**config.mk**
```make
export PLATFORM = asap7
export DESIGN_NAME = au_pipe
export DESIGN_NICKNAME = d
export VERILOG_FILES = /design/src/rtl/au_pipe.sv
export SDC_FILE = /design/constraint.sdc
export NUM_CORES = 1
export LEC_CHECK = 0
export BUFFER_PORTS_ARGS = -buffer_cell BUFx4_ASAP7_75t_R
export CORE_MARGIN = 1
export CORE_UTILIZATION = 48
export CORNER = BC
export CTS_CLUSTER_DIAMETER = 20
export DETAILED_ROUTE_END_ITERATION = 16
export HOLD_SLACK_MARGIN = 5.0
export PLACE_DENSITY_LB_ADDON = 0.25
export SETUP_SLACK_MARGIN = 30.0
export SLEW_MARGIN = 15
export SYNTH_ARGS = -nofsm -noshare
export SYNTH_HDL_FRONTEND = slang
export SYNTH_SLANG_ARGS = --single-unit
```
**constraint.sdc**
```tcl
# times in ps, capacitances in fF
create_clock -name clk -period 330 [get_ports clk]
set_input_delay 99 -clock clk [delete_from_list [all_inputs] [get_ports clk]]
set_output_delay 99 -clock clk [all_outputs]
set_load 5 [all_outputs]
```
**src/rtl/au_pipe.sv**
```systemverilog
// Two-stage pipelined add/sub/paddsw arithmetic unit with valid/ready on both sides.
// S1 registers the request, S2 registers the computed result and flags.
module au_pipe #(
  parameter int WIDTH = 16,
  parameter int CNT_W = 16
) (
  input  logic             clk,
  input  logic             rst,
  input  logic             in_valid,
  output logic             in_ready,
  input  logic [3:0]       in_cmd,
  input  logic [WIDTH-1:0] in_a,
  input  logic [WIDTH-1:0] in_b,
  output logic             out_valid,
  input  logic             out_ready,
  output logic [WIDTH-1:0] out_result,
  output logic             out_cout,
  output logic             out_ovf,
  output logic             out_err,
  output logic [CNT_W-1:0] done_cnt
);

  localparam int LANES = WIDTH / 4;

  typedef enum logic [1:0] {
    OP_ADD  = 2'b00,
    OP_SUB  = 2'b01,
    OP_PADD = 2'b10,
    OP_RSVD = 2'b11
  } op_e;

  op_e              s1_op_q, s1_op_d;
  logic             s1_valid_q, s1_valid_d;
  logic [WIDTH-1:0] s1_a_q, s1_a_d;
  logic [WIDTH-1:0] s1_b_q, s1_b_d;

  logic             s2_valid_q, s2_valid_d;
  logic [WIDTH-1:0] s2_result_q, s2_result_d;
  logic             s2_cout_q, s2_cout_d;
  logic             s2_ovf_q, s2_ovf_d;
  logic             s2_err_q, s2_err_d;
  logic [CNT_W-1:0] done_cnt_q, done_cnt_d;

  logic in_fire, out_fire, s2_load;
  logic unused_cmd_bits;

  assign unused_cmd_bits = ^{in_cmd[2], in_cmd[0]};

  assign in_ready = !s1_valid_q || !s2_valid_q || out_ready;
  assign in_fire  = in_valid && in_ready;
  assign out_fire = s2_valid_q && out_ready;
  assign s2_load  = s1_valid_q && (!s2_valid_q || out_ready);

  // ADD and SUB share one adder: SUB is A + ~B + 1.
  logic             is_sub;
  logic [WIDTH-1:0] b_x;
  logic [WIDTH:0]   arith;
  logic             arith_ovf;

  assign is_sub    = (s1_op_q == OP_SUB);
  assign b_x       = is_sub ? ~s1_b_q : s1_b_q;
  assign arith     = {1'b0, s1_a_q} + {1'b0, b_x} + {{WIDTH{1'b0}}, is_sub};
  assign arith_ovf = (s1_a_q[WIDTH-1] == b_x[WIDTH-1]) &&
                     (arith[WIDTH-1] != s1_a_q[WIDTH-1]);

  logic [WIDTH-1:0] padd;
  logic [LANES-1:0] lane_sat;

  for (genvar g = 0; g < LANES; g++) begin : g_lane
    logic [4:0] lsum;
    assign lsum        = {s1_a_q[4*g+3], s1_a_q[4*g +: 4]} +
                         {s1_b_q[4*g+3], s1_b_q[4*g +: 4]};
    // A 5-bit signed sum whose top two bits disagree does not fit in 4 bits.
    assign lane_sat[g] = lsum[4] ^ lsum[3];
    assign padd[4*g +: 4] = lane_sat[g] ? (lsum[4] ? 4'h8 : 4'h7) : lsum[3:0];
  end

  always_comb begin
    s1_valid_d  = s1_valid_q;
    s1_op_d     = s1_op_q;
    s1_a_d      = s1_a_q;
    s1_b_d      = s1_b_q;
    s2_valid_d  = s2_valid_q;
    s2_result_d = s2_result_q;
    s2_cout_d   = s2_cout_q;
    s2_ovf_d    = s2_ovf_q;
    s2_err_d    = s2_err_q;
    done_cnt_d  = done_cnt_q + {{(CNT_W-1){1'b0}}, out_fire};

    if (in_fire) begin
      s1_valid_d = 1'b1;
      s1_op_d    = op_e'({in_cmd[3], in_cmd[1]});
      s1_a_d     = in_a;
      s1_b_d     = in_b;
    end else if (s2_load) begin
      s1_valid_d = 1'b0;
    end

    if (s2_load) begin
      s2_valid_d = 1'b1;
      unique case (s1_op_q)
        OP_ADD, OP_SUB: begin
          s2_result_d = arith[WIDTH-1:0];
          s2_cout_d   = arith[WIDTH];
          s2_ovf_d    = arith_ovf;
          s2_err_d    = 1'b0;
        end
        OP_PADD: begin
          s2_result_d = padd;
          s2_cout_d   = 1'b0;
          s2_ovf_d    = |lane_sat;
          s2_err_d    = 1'b0;
        end
        default: begin
          s2_result_d = '0;
          s2_cout_d   = 1'b0;
          s2_ovf_d    = 1'b0;
          s2_err_d    = 1'b1;
        end
      endcase
    end else if (out_fire) begin
      s2_valid_d = 1'b0;
    end
  end

  always_ff @(posedge clk) begin
    if (rst) begin
      s1_valid_q  <= 1'b0;
      s1_op_q     <= OP_ADD;
      s1_a_q      <= '0;
      s1_b_q      <= '0;
      s2_valid_q  <= 1'b0;
      s2_result_q <= '0;
      s2_cout_q   <= 1'b0;
      s2_ovf_q    <= 1'b0;
      s2_err_q    <= 1'b0;
      done_cnt_q  <= '0;
    end else begin
      s1_valid_q  <= s1_valid_d;
      s1_op_q     <= s1_op_d;
      s1_a_q      <= s1_a_d;
      s1_b_q      <= s1_b_d;
      s2_valid_q  <= s2_valid_d;
      s2_result_q <= s2_result_d;
      s2_cout_q   <= s2_cout_d;
      s2_ovf_q    <= s2_ovf_d;
      s2_err_q    <= s2_err_d;
      done_cnt_q  <= done_cnt_d;
    end
  end

  assign out_valid  = s2_valid_q;
  assign out_result = s2_result_q;
  assign out_cout   = s2_cout_q;
  assign out_ovf    = s2_ovf_q;
  assign out_err    = s2_err_q;
  assign done_cnt   = done_cnt_q;

endmodule
```
==> impl_results.md, run 1 <==
- ANT cells: 0
- # setup viols final: 0
- Die H: 14.58 um
- Lkg Pwr: 59.76 nW
- Largest net degree at the start of global routing: 65
- Asr flop ratio synth: 0%
- Adder-Cell Fraction of Synth Area: 3.893%
- I/O pin count: 77
- Cell family with most CP delay: compound AO/OA/AOI/OAI gates
- Max Fanout on Critical Path: 4
- Initial Util: 48.86%
- Mapped Avg Cell Area: 0.1226 um^2
- Clk slew on worst S/H paths: 20 ps
- Final Hold Viols: 0
- Post-Syn Area: 76.02 um^2
- CP Cell Sequence: INVx2 -> AND3x4 -> OR2x2 -> FAx1 -> NOR2x1 -> OA22x2 -> AO221x1 -> OAI21x1 -> AO21x1 -> XNOR2x2 -> AO221x1 -> OA211x2
- TNS Setup: 0 ps
- Simple-gate share of the synthesized area: 17.15%
- Critical path buffers and inverters: 1
- Fraction of layout cells with a size suffix above 1: 46.49%
- Worst Skew: 3.302 ps
- Synth Warn #: 1
- Synth unique cells: 36
- Post-DP HPWL: 1193 um
- Vias in the first global route: 5378
- DRC: 0
- # Max-Cap Violations: 0
- Critical Path AT: 348 ps
- Largest family of logic cells by synthesized area: compound AO/OA/AOI/OAI gates
- TritonRoute pass-1 iters: 4
- RSZ-0062 raised after global routing: yes
- Post-route clock period utilization: 91.35%
- Cell Pwr Density: 12190 nW/um^2
- Total number of H-tree levels: 3
- Crit path launch type: flop
- CP max-delay cell: DFFHQNx2
- Register bit total from synthesis: 71
- Overflow after GRT: 0
- CTS tree: done
- Worst path most repeated cell: AO221x1
- Most used flip-flop cell after synthesis: DFFHQNx1
- Clk network pwr share: 31.0%
- Hold-fix buffers at CTS: 0
- Crit. End Element: flop
- Tightest Hold Check Type: reg2reg
- Placed Instances: 765
- CTS Buf Count: 9
- Int Power: 756.1 uW
- Post-synthesis compound-gate area fraction: 32.05%
- Standard-cell rows: 46
- Final WL: 1574 um
- Share of the synthesized area in the top cell type: 27.23%
- Syn nets: 670
- Critical Path RT: 377 ps
- Status: completed
- Sink Count: 71
- Achievable clock frequency: 3.317 GHz
- IO buf count: 74
- Final Max Slew Viols: 0
- Reg power frac: 34.6%
- Worst setup path class: reg2reg
- Comb power frac: 34.5%
- Synth top cells by count: INVx1, DFFHQNx1, AO21x1
- Worst relative slew slack: 61.87%
- CTS Buffer Depth: 2
- Via count: 5841
- Core Region: 155.6 um^2
- NetSw: 330.4 uW
- Post-Synthesis Cells: 620
- All-Layer GR Usage: 9.237%
- WL/cell: 1.990 um
- Top cells by area, synth: DFFHQNx1, OA211x2, XNOR2x2, AO21x1, INVx1
- Worst slew pin tran: 122.0 ps
- Die area: 212.7 um^2
- Final std cells w/o fill: 791
- First DRT Iteration DRCs: 195
- First-pass GRT wire length: 2566 um
- Xor and xnor fraction of the mapped netlist area: 10.99%
- Switching Share: 30.41%
- Worst skew pair latency: 49 ps
- Area leader, netlist: DFFHQNx1
- CTS root buf: BUFx4
- Die width: 14.58 um
- Detail Route Antenna Nets: 0
- Post-route minimum period: 301.4 ps
- Nets: 744
- Most common cell in the netlist: INVx1
- Peak supply drop: 3701 uV
- Syn-to-layout area delta: 17.30%
- Register area share after synthesis: 27.23%
- Critical Path Max Stage Delay: 54 ps
- Vias per cell: 7.384
- Routability cong.: 0.5840
- Fillcell total: 833
worst reg2reg max path: cells and delay by family (launching register included):
kind,cells,stage delay [ps]
flip-flops,1,54
AND/OR/NAND/NOR,3,55
adder cells (fa/ha/maj),1,23
XOR/XNOR,1,25
AO/OA/AOI/OAI,6,130
buffers and inverters,1,14
layout by cell type, fill, tap and decap left out, drive strengths merged, types with 5 or more instances in the layout:
cell type and instances:
OA21 30, BUF 118, INV 82, NAND2 30
DFFHQN 71, AND3 21, OA31 6, AO32 11
AO221 18, XOR2 13, AND2 22, XNOR2 39
OR2 18, OR3 24, NOR2 13, MAJ 7
OAI21 12, AO21 66, OR4 5, AND4 5
FA 10, OA211 55
per-stage QoR:
stage | worst slack (ps) | util, % | hold slack [ps] | power, mW | cell area (um^2)
6_report | 28.55 | 57.31 | 47.94 | 1.087 | 89.17
5_1_grt | 21.77 | 57.31 | 50.41 | 1.116 | 89.17
4_1_cts | 29.14 | 56.93 | 47.80 | 1.086 | 88.59
3_5_place_dp | -1.952 | 54.79 | 47.56 | 0.7554 | 85.25
3_3_place_gp | 1.744 | 54.79 | 46.73 | 0.7512 | 85.25
2_1_floorplan | 0.2560 | - | 45.57 | 0.6977 | 76.21
repair_timing:
action | in CTS | in global routing
pin swaps | 4 | 4
gates resized for setup | 2 | 2
setup buffers | 4 | 6
endpoints found under the setup margin | 4 | 6
endpoints found under the hold margin | 0 | 0
final timing paths:
kind,startpoint,end,slack (ps),cells after the start
max,s1_op_q[0],out_result[10],29,12
min,out_cout,out_cout,48,2
max reg2reg,s1_op_q[0],out_result[10],29,12
min reg2reg,out_cout,out_cout,48,2
logic make-up after synthesis:
kind of cell,after synthesis
AO/OA/AOI/OAI,214
flip-flops,71
XOR/XNOR,52
adder cells (fa/ha/maj),17
AND/OR/NAND/NOR,144
buffers and inverters,122
state kept, by name, indices dropped and copies added (netlist names):
signal,flops
done_cnt,16
out_cout,1
out_err,1
out_ovf,1
out_result,16
out_valid,1
s1_a_q,16
s1_b_q,16
s1_op_q,2
s1_valid_q,1
power by group through the flow:
stage / Sequential, mW / Combinational, mW / Clock, mW
6_report: 0.376 / 0.374 / 0.336
5_1_grt: 0.377 / 0.389 / 0.350
4_1_cts: 0.376 / 0.370 / 0.340
3_5_place_dp: 0.388 / 0.367 / 0
3_3_place_gp: 0.388 / 0.364 / 0
2_1_floorplan: 0.379 / 0.318 / 0
layer usage:
metal  routed length, um  vias up  global-route usage [%]
M3                   754      341                   18.28
M7                     0        -                       0
M6                     0        0                       0
M1                     -     2309                       -
M2                   619     3149                   21.43
M5                    43        0                   2.728
M4                   157       42                   2.486
layout make-up:
| type | instances | area (um^2) | area share [%] |
|---|---|---|---|
| clock buffers | 12 | 2.231 | 2.502 |
| clock inverters | 4 | 0.6269 | 0.7031 |
| inverters | 79 | 3.543 | 3.973 |
| multi-input cells | 427 | 48.83 | 54.76 |
| flip-flops and latches | 71 | 20.73 | 23.25 |
| well taps | 92 | 2.683 | 3.009 |
| repair buffers | 106 | 10.53 | 11.81 |
Note: power is estimated with default switching activity, not from simulation.
==> run 2, diff against run 1 <==
--- a/config.mk
+++ b/config.mk
@@ -6,9 +6,11 @@
 export NUM_CORES = 1
 export LEC_CHECK = 0
 export BUFFER_PORTS_ARGS = -buffer_cell BUFx4_ASAP7_75t_R
+export CORE_ASPECT_RATIO = 0.9
 export CORE_MARGIN = 1
 export CORE_UTILIZATION = 48
 export CORNER = BC
+export CTS_BUF_LIST = BUFx8_ASAP7_75t_R
 export CTS_CLUSTER_DIAMETER = 20
 export DETAILED_ROUTE_END_ITERATION = 16
 export HOLD_SLACK_MARGIN = 5.0
==> impl_results.md, run 2 (synthesis gave the netlist of run 1 again) <==
- Vias in the first global route: 5227
- Min-delay src: out_cout
- Die H: 13.94 um
- Status: completed
- Largest net degree at the start of global routing: 41
- Core Region: 153.6 um^2
- Hold-fix buffers at CTS: 0
- Final setup margin: 25.89 ps
- R2R Path Start: s1_op_q[1]
- Final WL: 1573 um
- Post-layout util: 57.25%
- CTS root buf: BUFx8
- DRC: 0
- CTS Buf Count: 9
- Vias per cell: 7.476
- Worst relative slew slack: 71.21%
- Critical Path RT: 371 ps
- Critical Path AT: 345 ps
- Routability cong.: 0.5857
- Post-route clock period utilization: 92.15%
- Standard-cell rows: 43
- Post-route minimum period: 304.1 ps
- Die width: 15.27 um
- Crit path launch type: flop
- Final std cells w/o fill: 781
- Worst skew pair latency: 42 ps
- Detail Route Antenna Nets: 0
- Nets: 740
- Peak supply drop: 5709 uV
- Most common cell after layout, fill and taps aside: INVx1
- # setup viols final: 0
- First DRT Iteration DRCs: 136
- CTS Buffer Depth: 2
- Power Total: 1.024 mW
- # Max-Cap Violations: 0
- ANT cells: 0
- Total number of H-tree levels: 3
- Max Fanout on Critical Path: 7
- First-pass GRT wire length: 2502 um
- Achievable clock frequency: 3.288 GHz
- Final Hold Viols: 0
- Via count: 5839
- TritonRoute pass-1 iters: 4
- WHS Endpoint: out_cout
- Sink Count: 71
- Lkg Pwr: 58.63 nW
- RSZ-0062 raised after global routing: yes
- Hold Path Stages: 2
- R2R cell count: 12
- R2R Setup Slk: 26 ps
- Post-DP HPWL: 1192 um
- Syn-to-layout area delta: 15.67%
- WL/cell: 2.014 um
- Placed Instances: 759
- Tightest Hold Check Type: reg2reg
- All-Layer GR Usage: 8.992%
- Final Max Slew Viols: 0
- Cell Pwr Density: 11640 nW/um^2
- Worst Skew: 2.218 ps
- RR Endpoint: out_result[6]
- Dpl ws: -8.194 ps
- Worst slew pin tran: 92.12 ps
- I/O pin count: 77
- Initial Util: 49.49%
- Worst setup path class: reg2reg
- Commonest non-fill, non-tap cells in the layout: INVx1, BUFx4, DFFHQNx1, AO21x1, OA211x2
- TNS Setup: 0 ps
- IO buf count: 74
- Fraction of layout cells with a size suffix above 1: 46.33%
- Die area: 212.8 um^2
- CTS tree: done
- Crit. End Element: flop
- Overflow after GRT: 0
- Clk slew on worst S/H paths: 13 ps
==> run 2: cell count changes in the layout (fill, tap and decap cells not counted), moves of 2 or more <==
cell / delta
BUFx4: -9
INVx4: +2
INVx2: +2
BUFx3: -4
BUFx8: +9
BUFx24: -3
==> run 2: through the flow <==
step,area (um^2),hold slack (ps)
5_1_grt,87.93,48.75
4_1_cts,87.33,47.65
3_5_place_dp,85.02,46.99
3_3_place_gp,85.02,46.75
6_report,87.93,47.51
2_1_floorplan,76.21,45.57
==> run 2: metal layers <==
metal / GRT usage (%) / vias to the layer above / wire length [um]
M7: 0 / - / 0
M6: 0 / 0 / 2
M5: 3.046 / 4 / 59
M4: 2.431 / 50 / 165
M3: 16.02 / 348 / 687
M2: 22.68 / 3137 / 658
M1: - / 2300 / -
==> run 2: report_power, final <==
| part | total (mW) | internal (mW) | switching, mW | leakage (nW) |
|---|---|---|---|---|
| combinational | 0.375 | 0.212 | 0.162 | 45.3 |
| clock | 0.272 | 0.135 | 0.136 | 1.79 |
| sequential | 0.378 | 0.350 | 0.0273 | 11.6 |
| total | 1.02 | 0.698 | 0.326 | 58.6 |
==> run 2: repair_timing <==
action,in CTS,in global routing
endpoints found under the setup margin,8,7
pin swaps,1,6
setup buffers,1,5
gates resized for setup,3,5
cloned,0,0
==> run 2: worst max path at each step <==
stage                           from             end  slack (ps)  depth (start not counted)
after CTS                 s1_op_q[1]   out_result[8]          30                         12
final                     s1_op_q[1]   out_result[6]          26                         12
after floorplan            out_ready    done_cnt[15]         0.3                          9
after global placement     out_ready    done_cnt[15]          -4                         10
after detailed placement   out_ready    done_cnt[15]          -8                         10
after global routing      s1_op_q[1]  out_result[10]          22                         12
==> run 2: critical path: stages, from the launching register on <==
cell	delay, ps
DFFHQNx2	52
INVx2	10
OA21x2	20
OR2x2	20
FAx1	26
NOR2x1	15
OA22x2	19
AO221x1	27
OAI21x1	20
BUFx3	17
XNOR2x2	23
AO221x1	24
OA211x2	27
==> run 2: final cells by class <==
type	count	area (um^2)
clock buffer	9	1.575
clock inverter	7	0.5832
fill	824	65.67
inverter	79	3.543
multi-input combinational	427	48.78
sequential	71	20.73
tap	86	2.508
timing repair buffer	102	10.21
